==> src/rtl/div_iter_unit_if.sv <==
// Request/response bundle between M-extension issue and the iterative divider.
// The divider uses the slave side; issue/writeback logic uses the master side.
interface div_iter_unit_if #(
  parameter int XLEN  = 32,
  parameter int TAG_W = 5
);
  logic             iValid;
  logic             oReady;
  logic [1:0]       iDivOpEn;
  logic             iUnsigned;
  logic [XLEN-1:0]  iRs1;
  logic [XLEN-1:0]  iRs2;
  logic [TAG_W-1:0] iTag;
  logic             iFlush;
  logic             oValid;
  logic             iReady;
  logic [XLEN-1:0]  oResult;
  logic [TAG_W-1:0] oTag;
  logic             oBusy;

  modport slave (
    input  iValid, iDivOpEn, iUnsigned, iRs1, iRs2, iTag, iFlush, iReady,
    output oReady, oValid, oResult, oTag, oBusy
  );

  modport master (
    output iValid, iDivOpEn, iUnsigned, iRs1, iRs2, iTag, iFlush, iReady,
    input  oReady, oValid, oResult, oTag, oBusy
  );
endinterface

==> src/rtl/div_iter_unit.sv <==
// Iterative radix-2 restoring divider for DIV/DIVU/REM/REMU: one quotient bit per
// cycle on magnitudes, sign fix-up afterwards, zero-divisor/overflow resolved at accept.
module div_iter_unit #(
  parameter int XLEN  = 32,
  parameter int TAG_W = 5
) (
  input logic            clk,
  input logic            rst_n,
  div_iter_unit_if.slave bus
);
  localparam int CNT_W = $clog2(XLEN + 1);

  localparam logic [1:0] IDLE = 2'd0;
  localparam logic [1:0] CALC = 2'd1;
  localparam logic [1:0] FIX  = 2'd2;
  localparam logic [1:0] DONE = 2'd3;

  localparam logic [XLEN-1:0] MIN_INT  = {1'b1, {(XLEN-1){1'b0}}};
  localparam logic [XLEN-1:0] ALL_ONES = '1;

  logic [1:0]       state_reg;
  logic [CNT_W-1:0] cnt_reg;
  logic [XLEN-1:0]  rem_reg;
  logic [XLEN-1:0]  quo_reg;
  logic [XLEN-1:0]  dvs_reg;
  logic             neg_q_reg;
  logic             neg_r_reg;
  logic             rem_sel_reg;
  logic [XLEN-1:0]  result_reg;
  logic [TAG_W-1:0] tag_reg;

  logic             a_neg;
  logic             b_neg;
  logic [XLEN-1:0]  abs_a;
  logic [XLEN-1:0]  abs_b;
  logic             div_zero;
  logic             overflow;
  logic             rem_sel;
  logic [XLEN-1:0]  special_result;
  logic [XLEN:0]    shifted;
  logic [XLEN:0]    trial;
  logic [XLEN-1:0]  rem_next;
  logic [XLEN-1:0]  quo_next;
  logic [XLEN-1:0]  q_fix;
  logic [XLEN-1:0]  r_fix;

  // Encoding 2'b11 resolves to remainder, 2'b00 to quotient.
  assign rem_sel = bus.iDivOpEn[0];

  always_comb begin
    a_neg    = !bus.iUnsigned && bus.iRs1[XLEN-1];
    b_neg    = !bus.iUnsigned && bus.iRs2[XLEN-1];
    abs_a    = a_neg ? -bus.iRs1 : bus.iRs1;
    abs_b    = b_neg ? -bus.iRs2 : bus.iRs2;
    div_zero = (bus.iRs2 == '0);
    overflow = !bus.iUnsigned && (bus.iRs1 == MIN_INT) && (bus.iRs2 == ALL_ONES);
    special_result = '0;
    if (div_zero)
      special_result = rem_sel ? bus.iRs1 : ALL_ONES;
    else if (overflow)
      special_result = rem_sel ? '0 : MIN_INT;
  end

  // Partial remainder needs XLEN+1 bits so a divisor near 2^XLEN still compares correctly.
  always_comb begin
    shifted  = {rem_reg, quo_reg[XLEN-1]};
    trial    = shifted - {1'b0, dvs_reg};
    rem_next = shifted[XLEN-1:0];
    quo_next = {quo_reg[XLEN-2:0], 1'b0};
    if (!trial[XLEN]) begin
      rem_next = trial[XLEN-1:0];
      quo_next = {quo_reg[XLEN-2:0], 1'b1};
    end
    q_fix = neg_q_reg ? -quo_reg : quo_reg;
    r_fix = neg_r_reg ? -rem_reg : rem_reg;
  end

  always_ff @(posedge clk or negedge rst_n) begin
    if (!rst_n) begin
      state_reg   <= IDLE;
      cnt_reg     <= '0;
      rem_reg     <= '0;
      quo_reg     <= '0;
      dvs_reg     <= '0;
      neg_q_reg   <= 1'b0;
      neg_r_reg   <= 1'b0;
      rem_sel_reg <= 1'b0;
      result_reg  <= '0;
      tag_reg     <= '0;
    end else if (bus.iFlush) begin
      state_reg <= IDLE;
      cnt_reg   <= '0;
    end else begin
      case (state_reg)
        IDLE: begin
          if (bus.iValid) begin
            tag_reg     <= bus.iTag;
            rem_sel_reg <= rem_sel;
            if (div_zero || overflow) begin
              result_reg <= special_result;
              state_reg  <= DONE;
            end else begin
              quo_reg   <= abs_a;
              dvs_reg   <= abs_b;
              rem_reg   <= '0;
              neg_q_reg <= a_neg ^ b_neg;
              neg_r_reg <= a_neg;
              cnt_reg   <= CNT_W'(XLEN);
              state_reg <= CALC;
            end
          end
        end
        CALC: begin
          rem_reg <= rem_next;
          quo_reg <= quo_next;
          cnt_reg <= cnt_reg - 1'b1;
          if (cnt_reg == CNT_W'(1))
            state_reg <= FIX;
        end
        FIX: begin
          result_reg <= rem_sel_reg ? r_fix : q_fix;
          state_reg  <= DONE;
        end
        default: begin
          if (bus.iReady)
            state_reg <= IDLE;
        end
      endcase
    end
  end

  assign bus.oReady  = (state_reg == IDLE);
  assign bus.oBusy   = (state_reg != IDLE);
  assign bus.oValid  = (state_reg == DONE);
  assign bus.oResult = result_reg;
  assign bus.oTag    = tag_reg;

  a_op_onehot: assert property (@(posedge clk) disable iff (!rst_n)
                                bus.iValid |-> $onehot(bus.iDivOpEn));
endmodule

==> src/flat_wrapper.sv <==
// flat-port wrapper written by rule: the top's interface ports become plain ports
module div_iter_unit_flat 
#(
  parameter int XLEN  = 32,
  parameter int TAG_W = 5
)
  (clk, rst_n, bus_iValid, bus_iDivOpEn, bus_iUnsigned, bus_iRs1, bus_iRs2, bus_iTag, bus_iFlush, bus_iReady, bus_oReady, bus_oValid, bus_oResult, bus_oTag, bus_oBusy);
  div_iter_unit_if #(.XLEN(XLEN), .TAG_W(TAG_W)) bus_i ();
  input logic clk;
  input logic rst_n;
  input wire logic [$bits(bus_i.iValid)-1:0] bus_iValid;
  input wire logic [$bits(bus_i.iDivOpEn)-1:0] bus_iDivOpEn;
  input wire logic [$bits(bus_i.iUnsigned)-1:0] bus_iUnsigned;
  input wire logic [$bits(bus_i.iRs1)-1:0] bus_iRs1;
  input wire logic [$bits(bus_i.iRs2)-1:0] bus_iRs2;
  input wire logic [$bits(bus_i.iTag)-1:0] bus_iTag;
  input wire logic [$bits(bus_i.iFlush)-1:0] bus_iFlush;
  input wire logic [$bits(bus_i.iReady)-1:0] bus_iReady;
  output wire logic [$bits(bus_i.oReady)-1:0] bus_oReady;
  output wire logic [$bits(bus_i.oValid)-1:0] bus_oValid;
  output wire logic [$bits(bus_i.oResult)-1:0] bus_oResult;
  output wire logic [$bits(bus_i.oTag)-1:0] bus_oTag;
  output wire logic [$bits(bus_i.oBusy)-1:0] bus_oBusy;
  assign bus_i.iValid = bus_iValid;
  assign bus_i.iDivOpEn = bus_iDivOpEn;
  assign bus_i.iUnsigned = bus_iUnsigned;
  assign bus_i.iRs1 = bus_iRs1;
  assign bus_i.iRs2 = bus_iRs2;
  assign bus_i.iTag = bus_iTag;
  assign bus_i.iFlush = bus_iFlush;
  assign bus_i.iReady = bus_iReady;
  assign bus_oReady = bus_i.oReady;
  assign bus_oValid = bus_i.oValid;
  assign bus_oResult = bus_i.oResult;
  assign bus_oTag = bus_i.oTag;
  assign bus_oBusy = bus_i.oBusy;
  div_iter_unit #(.XLEN(XLEN), .TAG_W(TAG_W)) u_core (.clk(clk), .rst_n(rst_n), .bus(bus_i));
endmodule
==> config.mk <==
export PLATFORM = ihp-sg13g2
export DESIGN_NAME = div_iter_unit_flat
export DESIGN_NICKNAME = d
export VERILOG_FILES = /design/src/rtl/div_iter_unit_if.sv /design/src/rtl/div_iter_unit.sv /design/src/flat_wrapper.sv
export SDC_FILE = /design/constraint.sdc
export NUM_CORES = 1
export LEC_CHECK = 0
export BUFFER_PORTS_ARGS = -buffer_cell sg13g2_buf_2
export CORE_ASPECT_RATIO = 1.5
export CORE_MARGIN = 35
export CORE_UTILIZATION = 55
export DETAILED_ROUTE_END_ITERATION = 7
export HOLD_SLACK_MARGIN = 0.12
export PLACE_DENSITY = 0.79
export SKIP_CTS_REPAIR_TIMING = 1
export SLEW_MARGIN = 0
export SYNTH_ARGS = -nofsm -noshare
export SYNTH_HDL_FRONTEND = slang
export SYNTH_SLANG_ARGS = --single-unit
==> constraint.sdc <==
create_clock -name clk -period 2.25 [get_ports clk]
set_input_delay 0.1125 -clock clk [delete_from_list [all_inputs] [get_ports clk]]
set_output_delay 0.1125 -clock clk [all_outputs]
set_load 0.02 [all_outputs]
==> results.md, run 1 <==
Cells and area:
- The area growth from synthesis to layout is 27.69%.
- The area of combinational cells with multiple inputs is 12380 sq um.
- Across the whole layout, storage elements account for 7067 sq um.
- The repair_antennas step left the layout with diodes totalling 0.
- The share of the core filled with cells is 72.14%.
- The final cell count without fillers is 1946.
- The number of fill cells is 1578.
- The final layout net count is 2009.
- The share of layout cells above drive strength 1 is 15.26%.

Timing:
- The max-fanout violation count is 1.
- The final period demand of the worst path is 2413 ps.
- The number of endpoints with negative hold slack in the final report came to 0.
- The max-slew violation count was 0.
- For this run, the top clock speed supported by timing is 0.4144 GHz.
- The total of endpoints with negative setup slack in the final report is 38.
- Measured against its own limit, the worst slew margin works out to 80.96%.
- The transition at the pin with the smallest max-transition slack is 477.3 ps.
- The ratio of final minimum period to clock period is 107.2%.
- Setup repair after global routing could not meet its margin everywhere.
- The final worst slack is -162.9 ps.
- The worst clock skew is 9.719 ps.

Global routing:
- For this run, the total global-route usage over all layers was measured as 8.499%.
- The largest net degree at the start of global routing is 17.
- The via count of the first global-routing pass came to 10931.
- The first global-routing pass estimated 70.94 mm of wire.
- The number of antenna violations at the first check in global routing is 0.
- The residual overflow from global routing is 0.

Worst setup path:
- On the critical path, the stage with the largest delay is an instance of sg13g2_a221oi_1.
- In this run the critical register-to-register path is captured at u_core.rem_reg[25].
- The startpoint type of the worst setup path is a register.
- The path depth of the worst reg2reg path is 16.
- The signal on the critical path passes through nand2b_2 -> o21ai_1 -> a22oi_1 -> a221oi_1 -> o21ai_1 -> buf_2 -> buf_2 -> a21o_1 -> o21ai_1 -> o21ai_1 -> buf_2 -> o21ai_1 -> a21oi_2 -> xnor2_1 -> o21ai_1 -> nand3_1.
- Of all nets on the critical path, the largest fanout is 4.
- The startpoint-to-endpoint class of the critical path is reg2reg.
- The critical path's largest stage delay is 270 ps.
- The worst register-to-register path begins at u_core.quo_reg[31].
- The cell with the most instances on the worst path is sg13g2_o21ai_1.
- The endpoint type of the worst setup path is a register.
- The critical path required time is 2480 ps.
- Across all register-to-register paths, the minimum setup slack is -160 ps.
- Data arrives at the worst endpoint at 2640 ps.

Route:
- Dividing the detail-routed via count by the number of cells gives 6.343.
- After detailed routing, the average wire length per cell comes to 25.76 microns.
- Once detail routing completed, the nets flagged for antenna violations numbered 0.
- The DRC marker count from the first detailed-route iteration is 827.
- For this run, the detailed router's first-pass iteration total came to 5.
- The total length of routed wires is 50.12 mm.
- For this run, design rule violations remaining after detail routing come to 0.
- The vias after detailed routing is 12344.

Power and ir drop:
- Power spread over the standard cell area amounts to 384.0 nW/um^2.
- The standby leakage power is 0.8504 uW.
- Across the VDD grid, the largest voltage drop is 8320 uV.

Floorplanning:
- In this run the horizontal extent of the chip is 227.7 microns.
- The core area is 36300 sq um.
- The effective utilization at floorplan is 56.49%.
- From bottom edge to top edge, the die measures 306.5 microns.
- After floorplanning, the core was divided into 61 placement rows.
- In this run the count of I/O pins placed on the die edge is 117.
- The number of tap cells added at floorplan is 0.
- The floorplan step defined a die boundary enclosing 69780 sq um.

Status:
- The checks that failed: fanout limit, setup timing.
- The flow ran to the end, but the final reports show violations.

Yosys:
- Yosys instantiated no cell more often than sg13g2_o21ai_1.
- The most used flip-flop cell after synthesis is sg13g2_dfrbpq_1.
- The part of the Yosys area used for sequential elements is 34.40%.
- The instance count of the mapped netlist is 1558.
- The synthesized netlist contains 33 unique library cells.
- In the synthesized netlist, the cells that appear most often are sg13g2_o21ai_1 (235), sg13g2_nand2_1 (198), sg13g2_dfrbpq_1 (144).
- By area the synthesized netlist is led by sg13g2_dfrbpq_1 (34%), sg13g2_o21ai_1 (10%), sg13g2_xnor2_1 (9.4%).
- The fraction of synthesized cell area taken by the top area cell type is 34.40%.
- In this run, synthesis produced a sequential element count of 144.
- The area of the mapped netlist is 20510 sq um.
- The average footprint of a synthesized cell is 13.16 sq um.
- For this run, the number of Yosys warnings is 1.
- The total nets after synthesis is 1635.
- The biggest area consumer among synthesized cells is sg13g2_dfrbpq_1.

Place:
- The congestion estimate from routability-driven global placement came to 0.5325.
- The total placed cells including tap cells is 1776.
- The total of buffers placed on input and output ports is 115.
- Detailed placement finished with a half-perimeter wire length of 37.02 mm.

Flow run:
- Across the run, the number of max-cap violations was 0.

Clock network:
- The H-tree was split into 5 levels.
- The total CTS buffers is 49.
- The CTS root buffer is sg13g2_buf_8.
- The clock drives 144 sinks.
- The buffer depth of the longest clock path is 3.
- The clock latency reported for the late side of the worst-skew pair is 370 ps.
- The clock slew at the register clock pins of the worst setup and hold paths is 30 ps.
- TritonCTS built the clock tree.

Min path:
- The path type of the worst min-delay path is in2reg.
- The number of instances on the worst hold path is 5.
- The sink of the worst hold path is u_core.quo_reg[26].
- The startpoint of the lowest-slack hold path is bus_iRs1[26].
routing by layer:
| layer | routed length, microns | track usage, % | vias to the layer above |
|---|---|---|---|
| Metal5 | 25 | 0 | - |
| Metal4 | 4011 | 0.6887 | 6 |
| Metal3 | 19740 | 12.48 | 595 |
| Metal2 | 26340 | 21.83 | 5642 |
| Metal1 | - | - | 6101 |
worst max path at each step:
stage,from,to,slack (ps),depth (start not counted)
6_report,u_core.quo_reg[31],u_core.rem_reg[25],-160,16
3_3_place_gp,u_core.rem_reg[3],u_core.rem_reg[2],-50,16
2_1_floorplan,bus_iRs2[0],u_core.bus.oResult[17],-2,17
3_5_place_dp,u_core.rem_reg[3],u_core.rem_reg[26],-110,16
4_1_cts,u_core.rem_reg[3],u_core.rem_reg[25],-160,15
5_1_grt,u_core.quo_reg[31],u_core.rem_reg[25],-340,16
placed cells by master, fill, tap and decap left out, types with 12 or more instances in the layout:
cell type	instances
sg13g2_buf_1	215
sg13g2_a21oi_2	13
sg13g2_nand2_1	194
sg13g2_xnor2_1	133
sg13g2_buf_8	48
sg13g2_o21ai_1	235
sg13g2_nor4_1	13
sg13g2_nand4_1	19
sg13g2_nand3_1	13
sg13g2_nor3_2	32
sg13g2_a21oi_1	103
sg13g2_nor2b_1	37
sg13g2_and2_1	16
sg13g2_mux2_1	15
sg13g2_buf_2	146
sg13g2_nor3_1	34
sg13g2_nand2b_1	56
sg13g2_xor2_1	53
sg13g2_inv_1	69
sg13g2_a21o_1	12
sg13g2_dfrbpq_1	137
sg13g2_buf_16	21
sg13g2_nor2_1	132
sg13g2_buf_4	13
sg13g2_or2_1	20
sg13g2_dlygate4sd3_1	74
sg13g2_or4_1	13
sg13g2_a221oi_1	13
sg13g2_a22oi_1	20
critical path: cells and delay by family, from the launching register on:
kind	cells	cell delay, ps
AO/OA/AOI/OAI	10	1390
buffers and inverters	3	280
flip-flops	1	180
XOR/XNOR	1	150
AND/OR/NAND/NOR	2	270
report_power, final:
group | switching [uW] | internal [uW]
Combinational | 1420 | 1130
Sequential | 335 | 4090
Clock | 954 | 2130
cells by family (layout without fill, tap and decap cells):
logic type	after synthesis	after routing	synth area share, %
AND/OR/NAND/NOR	619	619	25.85
AO/OA/AOI/OAI	396	396	18.28
buffers and inverters	198	586	6.981
XOR/XNOR	186	186	13.17
flip-flops	144	144	34.40
multiplexers	15	15	1.327
through the flow:
step                cell area (sq um)  setup slack [ps]  power [uW]  TNS, ps  hold slack (ps)
floorplan                       20540            -2.430        5936   -20.30            209.5
global placement                22560            -45.76        6621   -963.5            271.3
detailed placement              22580            -110.8        6698    -4542            275.1
CTS                             24170            -163.7        9785    -2991           -77.54
global route                    26190            -340.9       10460   -10120            119.5
finish                          26190            -162.9       10060    -2427            101.8
cell type report:
type	count	area share, %
multi-input cells	1216	47.27
flip-flops and latches	144	26.99
repair buffers	468	18.57
clock buffers	49	5.744
inverters	53	1.102
clock inverters	16	0.3326
(Power assumes the default switching activity.)
==> run 2, diff against run 1 <==
BUFFER_PORTS_ARGS = -buffer_cell sg13g2_buf_1   (was -buffer_cell sg13g2_buf_2)
==> run 2 against run 1 <==
The flow still finishes with violations (fanout limit, setup timing). Sequential share of layout area rose by 0.55 points. Critical path depth fell by 1. Combinational power is 2% lower. First-iteration DRC count increased by 9.8%. Sequential power is essentially flat. Clock power is essentially flat. Critical endpoint is now u_core.rem_reg[19]. Flip-flop and latch count unchanged. Register-to-register slack improved by 80 ps. Cell count shrank 1.0%. Largest power group unchanged.
==> results.md, run 2 (synthesis gave the netlist of run 1 again) <==
Clock network:
- The clock latency reported for the late side of the worst-skew pair is 370 ps (about the same).
- The sink count of the clock tree is 144 (unchanged).
- The tree is rooted in a sg13g2_buf_8.
- The H-tree depth is 5 (unchanged).
- The clock slew at the register clock pins of the worst setup and hold paths came to 20 ps (about the same).
- TritonCTS built the clock tree.
- The buffer depth of the longest clock path is 3 (unchanged).
- The total CTS buffers came to 49 (unchanged).

Timing:
- The hold slack is 106.9 ps (+5.075 ps).
- The worst clock skew came to 14.31 ps (+4.594 ps).
- The max-fanout violation count is 1 (unchanged).
- The transition at the pin with the smallest max-transition slack is 533.8 ps (+56.49 ps).
- Setup repair after global routing could not meet its margin everywhere.
- The total negative slack is -845.5 ps (+1582 ps).
- The number of endpoints with negative hold slack in the final report came to 0 (unchanged).
- The worst slew margin relative to its limit is 78.71% (-2.3 points).
- The total of endpoints with negative setup slack in the final report is 27 (-29%).
- The maximum clock rate is 0.4293 GHz (+3.6%).
- The final worst slack is -79.19 ps (+83.69 ps).
- The max-slew violation count was 0 (unchanged).
- The final period demand of the worst path is 2329 ps (-83.69 ps).
- The ratio of final minimum period to clock period was 103.5% (-3.7 points).

Global routing:
- The number of antenna violations at the first check in global routing is 0 (unchanged).
- The residual overflow from global routing is 0 (unchanged).
- The via count of the first global-routing pass is 10907 (-0.22%).
- The first-pass GRT wire length is 70.80 mm (-0.20%).
- The total global-route track usage is 8.489% (-0.0096 points).
- The largest net degree at the start of global routing is 17 (unchanged).

Floorplanning:
- The effective utilization at floorplan is 56.49% (unchanged).
- The die span in x was 227.7 microns (unchanged).
- The core area is 36300 sq um (unchanged).
- The number of tap cells added at floorplan came to 0 (unchanged).
- The number of top-level pins is 117 (unchanged).
- The height of the chip is 306.5 microns (unchanged).
- The number of cell rows was 61 (unchanged).
- The die area is 69780 sq um (unchanged).

Place:
- The total of buffers placed on input and output ports is 115 (unchanged).
- The worst setup slack after placement is -100.3 ps (+10.53 ps).
- The global placement routability congestion is 0.5393 (+1.3%).
- The HPWL reported at the end of detailed placement is 37.41 mm (+1.0%).
- The total placed cells including tap cells came to 1774 (-0.11%).

Cells and area:
- The number of fill cells is 1700 (+7.7%).
- The area used by sequential logic in the layout was 7067 sq um (unchanged).
- The share of the core filled with cells is 70.70% (-1.4 points).
- The share of layout cells above drive strength 1 was 9.242% (-6.0 points).
- The most frequent standard cell in the layout excluding fill and tap cells is sg13g2_buf_1.
- The area of combinational cells with multiple inputs is 12360 sq um (-0.18%).
- The area growth from synthesis to layout is 25.15%.
- The library cells used most frequently in the layout, excluding fill and tap cells, are sg13g2_buf_1 (328), sg13g2_o21ai_1 (235), sg13g2_nand2_1 (194).
- The final layout net count came to 1989 (-1.0%).
- The final cell count without fillers is 1926 (-1.0%).
- The number of antenna repair diodes is 0 (unchanged).

Route:
- The total Metal4 wirelength after detailed routing is 3.868 mm (-3.6%).
- The iteration count of the initial detailed-routing pass was 4 (-1).
- The average vias per placed instance came to 6.250 (-1.5%).
- The DRC marker count from the first detailed-route iteration is 908 (+9.8%).
- The DRC violations left is 0 (unchanged).
- The count of nets left with antenna violations after detail routing came to 0 (unchanged).
- The vias after detailed routing was 12037 (-2.5%).
- The per-cell routed wire length is 25.57 microns (-0.73%).
- The Metal3 wire length is 19.71 mm (-0.17%).
- The total length of routed wires is 49.24 mm (-1.7%).
- The length of routed wiring on Metal2 is 25.64 mm (-2.7%).

Worst setup path:
- The critical path starts at u_core.quo_reg[31].
- The endpoint arrival time on the critical path is 2570 ps (-70 ps).
- The register-to-register setup slack is -80 ps (+80 ps).
- The path depth of the worst reg2reg path is 15 (-1).
- The startpoint of the worst register-to-register path is u_core.quo_reg[31].
- The endpoint of the most critical register-to-register path is u_core.rem_reg[19].
- The critical path required time is 2490 ps (about the same).
- The startpoint-to-endpoint class of the critical path is reg2reg.
- The startpoint type of the worst setup path is a register.
- The largest fanout on the critical path was 6 (+2).
- The endpoint type of the worst setup path is a register.

Min path:
- The number of instances on the worst hold path is 5 (unchanged).
- The path with the worst hold slack has its endpoint at u_core.quo_reg[25].
- The startpoint of the lowest-slack hold path is bus_iRs1[25].
- The worst hold path belongs to the class in2reg.

Power and ir drop:
- The standby leakage power is 0.8518 uW (+0.17%).
- The power density normalized to cell area is 389.4 nW/um^2 (+1.4%).
- The maximum VDD drop is 12120 uV (+46%).

Status:
- The checks that failed: fanout limit, setup timing.
- The flow ran to the end, but the final reports show violations.

Flow run:
- The max-capacitance violation count is 0 (unchanged).
==> run 2: cell types whose count changed in the layout (fill, tap and decap cells not counted) <==
cell,delta
sg13g2_a21oi_1,+3
sg13g2_a21oi_2,-3
sg13g2_buf_1,+113
sg13g2_buf_16,-2
sg13g2_buf_2,-123
sg13g2_buf_4,+6
sg13g2_buf_8,+4
sg13g2_dlygate4sd3_1,-18
sg13g2_nand2b_1,+1
sg13g2_nand2b_2,-1
==> run 2: how the worst max path moves through the flow <==
stage	endpoint	slack, ps	depth (start not counted)
final	u_core.rem_reg[19]	-80	15
after detailed placement	u_core.cnt_reg[4]	-100	15
after floorplan	u_core.bus.oResult[17]	-2	17
after CTS	u_core.rem_reg[13]	-110	15
after global routing	u_core.rem_reg[24]	-220	16
after global placement	u_core.bus.oResult[21]	-40	15
==> run 2: critical path: stages, from the launching register on <==
cell and delay (ps):
sg13g2_dfrbpq_2 200, sg13g2_nand2b_2 150, sg13g2_o21ai_1 130, sg13g2_a22oi_1 100, sg13g2_a221oi_1 240, sg13g2_o21ai_1 170, sg13g2_a21oi_2 140, sg13g2_a221oi_1 120
sg13g2_nor4_2 160, sg13g2_o21ai_1 130, sg13g2_and3_2 150, sg13g2_buf_8 100, sg13g2_buf_4 100, sg13g2_nor3_2 120, sg13g2_xnor2_1 110, sg13g2_o21ai_1 90
==> run 2: power by group <==
part / internal, uW / switching, uW
registers: 4090 / 328
logic: 1090 / 1410
clock network: 2130 / 947
==> run 2: layout make-up <==
class                   instances  share of cell area (%)
clock inverters                16                  0.3393
repair buffers                448                   17.00
multi-input cells            1216                   48.14
inverters                      53                   1.124
clock buffers                  49                   5.860
flip-flops and latches        144                   27.53
==> run 2: per-stage QoR <==
stage                     cell area [sq um]  power [uW]
after floorplan                       20540        5936
after global placement                22480        6590
after detailed placement              22480        6679
after CTS                             24070        9763
after global routing                  25670       10420
final                                 25670        9995
==> run 2: metal layers <==
| layer | track usage, % | share of wire, % | vias to the layer above |
|---|---|---|---|
| Metal4 | 0.3444 | 7.9 | 12 |
| Metal1 | - | - | 6082 |
| Metal2 | 21.81 | 52 | 5353 |
| Metal5 | 0 | 0.059 | - |
| Metal3 | 12.74 | 40 | 590 |
==> run 3, diff against run 2 <==
CORE_UTILIZATION = 40   (was 55)
PLACE_DENSITY = 0.6   (was 0.79)
==> run 3 against run 2 <==
The flow still finishes with violations (fanout limit, setup timing). First-iteration DRC count is 29% lower. Global-route usage is 1.4 points lower. Clock power hardly changed. Flip-flop and latch count stayed put. Cell count is 2.1% higher. Fmax is 1.9% higher. Largest cell class unchanged. Largest power group unchanged.
==> results.md, run 3 (synthesis gave the netlist of run 1 again) <==
Route:
- The DRC violations left is 0 (unchanged).
- The vias after detailed routing is 11652 (-3.2%).
- The total length of routed wires is 49.03 mm (-0.44%).
- The average vias per placed instance was 5.924 (-5.2%).
- The per-cell routed wire length is 24.92 microns (-2.5%).
- The count of nets left with antenna violations after detail routing is 0 (unchanged).
- The iteration count of the initial detailed-routing pass is 5 (+1).
- The DRC marker count from the first detailed-route iteration was 645 (-29%).

Worst setup path:
- The critical path's largest stage delay came to 210 ps (-30 ps).
- The endpoint arrival time on the critical path is 2550 ps (-20 ps).
- The critical path required time was 2510 ps (+20 ps).
- The largest fanout on the critical path is 5 (-1).
- In this design, the critical path's most frequently occurring cell is sg13g2_o21ai_1.
- The startpoint-to-endpoint class of the critical path is reg2reg.
- The startpoint type of the worst setup path is a register.
- The signal on the critical path passes through nand2b_1 -> a221oi_1 -> o21ai_1 -> a221oi_1 -> o21ai_1 -> buf_1 -> a21o_1 -> o21ai_1 -> o21ai_1 -> buf_1 -> buf_1 -> o21ai_1 -> nand4_1 -> nor3_2 -> xnor2_1 -> o21ai_1.
- The standard cell with the maximum stage delay on the critical path is sg13g2_a221oi_1.
- The endpoint type of the worst setup path is a register.

Cells and area:
- The share of layout cells above drive strength 1 is 9.049% (-0.19 points).
- The final layout net count is 2030 (+2.1%).
- The final cell count without fillers is 1967 (+2.1%).
- The number of antenna repair diodes is 0 (unchanged).
- The area growth from synthesis to layout is 27.06%.
- The most frequent standard cell in the layout excluding fill and tap cells is sg13g2_buf_1.
- In the layout the commonest cells are sg13g2_buf_1 (354), sg13g2_o21ai_1 (235), sg13g2_nand2_1 (194).
- The cell area after layout is 26060 sq um (+1.5%).

Flow run:
- The max-capacitance violation count was 0 (unchanged).

Timing:
- The maximum clock rate is 0.4374 GHz (+1.9%).
- The total of endpoints with negative setup slack in the final report is 6 (-78%).
- The total negative slack came to -119.8 ps (+725.7 ps).
- The worst clock skew is 13.77 ps (-0.5433 ps).
- Setup repair after global routing could not meet its margin everywhere.
- The hold slack came to 104.1 ps (-2.816 ps).
- The ratio of final minimum period to clock period is 101.6% (-1.9 points).
- The number of endpoints with negative hold slack in the final report is 0 (unchanged).
- The max-slew violation count is 0 (unchanged).
- The final worst slack is -36.23 ps (+42.95 ps).
- The transition at the pin with the smallest max-transition slack is 401.6 ps (-132.2 ps).
- The max-fanout violation count is 1 (unchanged).
- The worst slew margin relative to its limit is 83.98% (+5.3 points).
- The final period demand of the worst path is 2286 ps (-42.95 ps).

Min path:
- The path type of the worst min-delay path is in2reg.

Clock network:
- The clock latency reported for the late side of the worst-skew pair is 380 ps (about the same).
- The clock slew at the register clock pins of the worst setup and hold paths is 30 ps (about the same).
- The CTS root buffer is sg13g2_buf_8.
- The clock tree from TritonCTS is built.
- The total CTS buffers came to 49 (unchanged).
- The H-tree depth is 5 (unchanged).
- The sink count of the clock tree is 144 (unchanged).
- The buffer depth of the longest clock path is 3 (unchanged).

Place:
- The total placed cells including tap cells came to 1819 (+2.5%).
- The global placement routability congestion was 0.5091 (-5.6%).
- The total of buffers placed on input and output ports is 115 (unchanged).
- The post-place instance area came to 22840 sq um (+1.6%).
- The HPWL reported at the end of detailed placement is 40.13 mm (+7.3%).

Global routing:
- The via count of the first global-routing pass was 11102 (+1.8%).
- The total global-route track usage is 7.054% (-1.4 points).
- The first-pass GRT wire length is 73.61 mm (+4.0%).
- The largest net degree at the start of global routing is 17 (unchanged).
- The residual overflow from global routing came to 0 (unchanged).
- The number of antenna violations at the first check in global routing is 1 (+1).

Floorplanning:
- The number of top-level pins is 117 (unchanged).
- The effective utilization at floorplan is 40.78% (-16 points).
- The die span in x is 254.9 microns (+12%).
- The die area is 88520 sq um (+27%).
- The number of tap cells added at floorplan is 0 (unchanged).
- The number of cell rows was 72 (+18%).
- The core area was 50300 sq um (+39%).
- The height of the chip is 347.3 microns (+13%).

Power and ir drop:
- The total power consumption of the routed design is 9965 uW (-0.30%).
- The maximum VDD drop is 12580 uV (+3.8%).
- The standby leakage power is 1.663 uW (+95%).
- The power density normalized to cell area came to 382.4 nW/um^2 (-1.8%).

Status:
- The flow ran to the end, but the final reports show violations.
- The checks that failed: fanout limit, setup timing.
## run 3: cell types whose count changed in the layout (fill, tap and decap cells not counted), sizes merged
cell	change
buf	+30
dlygate4sd3	+11
## run 3: path summary, 6_finish.rpt
path                                        from                      to  slack, ps  depth (start not counted)
max                            u_core.rem_reg[4]      u_core.rem_reg[27]        -40                         16
min in group asynchronous                  rst_n  u_core.bus.oResult[25]        430                          2
max reg2reg                    u_core.rem_reg[4]      u_core.rem_reg[27]        -40                         16
max in group asynchronous                  rst_n       u_core.rem_reg[6]       1100                          5
min                                 bus_iRs1[10]      u_core.quo_reg[10]        100                          5
min reg2reg                u_core.bus.oResult[1]   u_core.bus.oResult[1]        280                          2
## run 3: worst max-delay path, delay by kind of cell, from the launching register on
kind	cells	cell delay (ps)
simple gates	3	350
compound gates	9	1240
xor+xnor	1	110
buf+inv	3	280
flops	1	190
## run 3: per-layer routing
metal | wire length [microns] | vias up | track usage [%]
Metal1 | - | 6164 | -
Metal2 | 26370 | 5200 | 17.70
Metal3 | 20870 | 286 | 11.06
Metal4 | 1782 | 2 | 0.08591
Metal5 | 11 | - | 0
## run 3: cell type report
type	count	area, sq um
clock buffer	49	1504
inverter	53	288.5
clock inverter	16	87.09
sequential	144	7062
timing repair buffer	489	4768
fill	2987	24240
multi-input combinational	1216	12350
## run 3: per-stage QoR
| stage | utilization (%) | worst slack [ps] |
|---|---|---|
| floorplan | - | -2.430 |
| global placement | 45.42 | -236.6 |
| detailed placement | 45.42 | -282.8 |
| CTS | 48.58 | -71.76 |
| global route | 51.81 | -191.9 |
| finish | 51.81 | -36.23 |
## run 3: where the power goes
part           internal [uW]  switching (uW)
Combinational           1100            1390
Clock                   2130             952
Sequential              4090             303
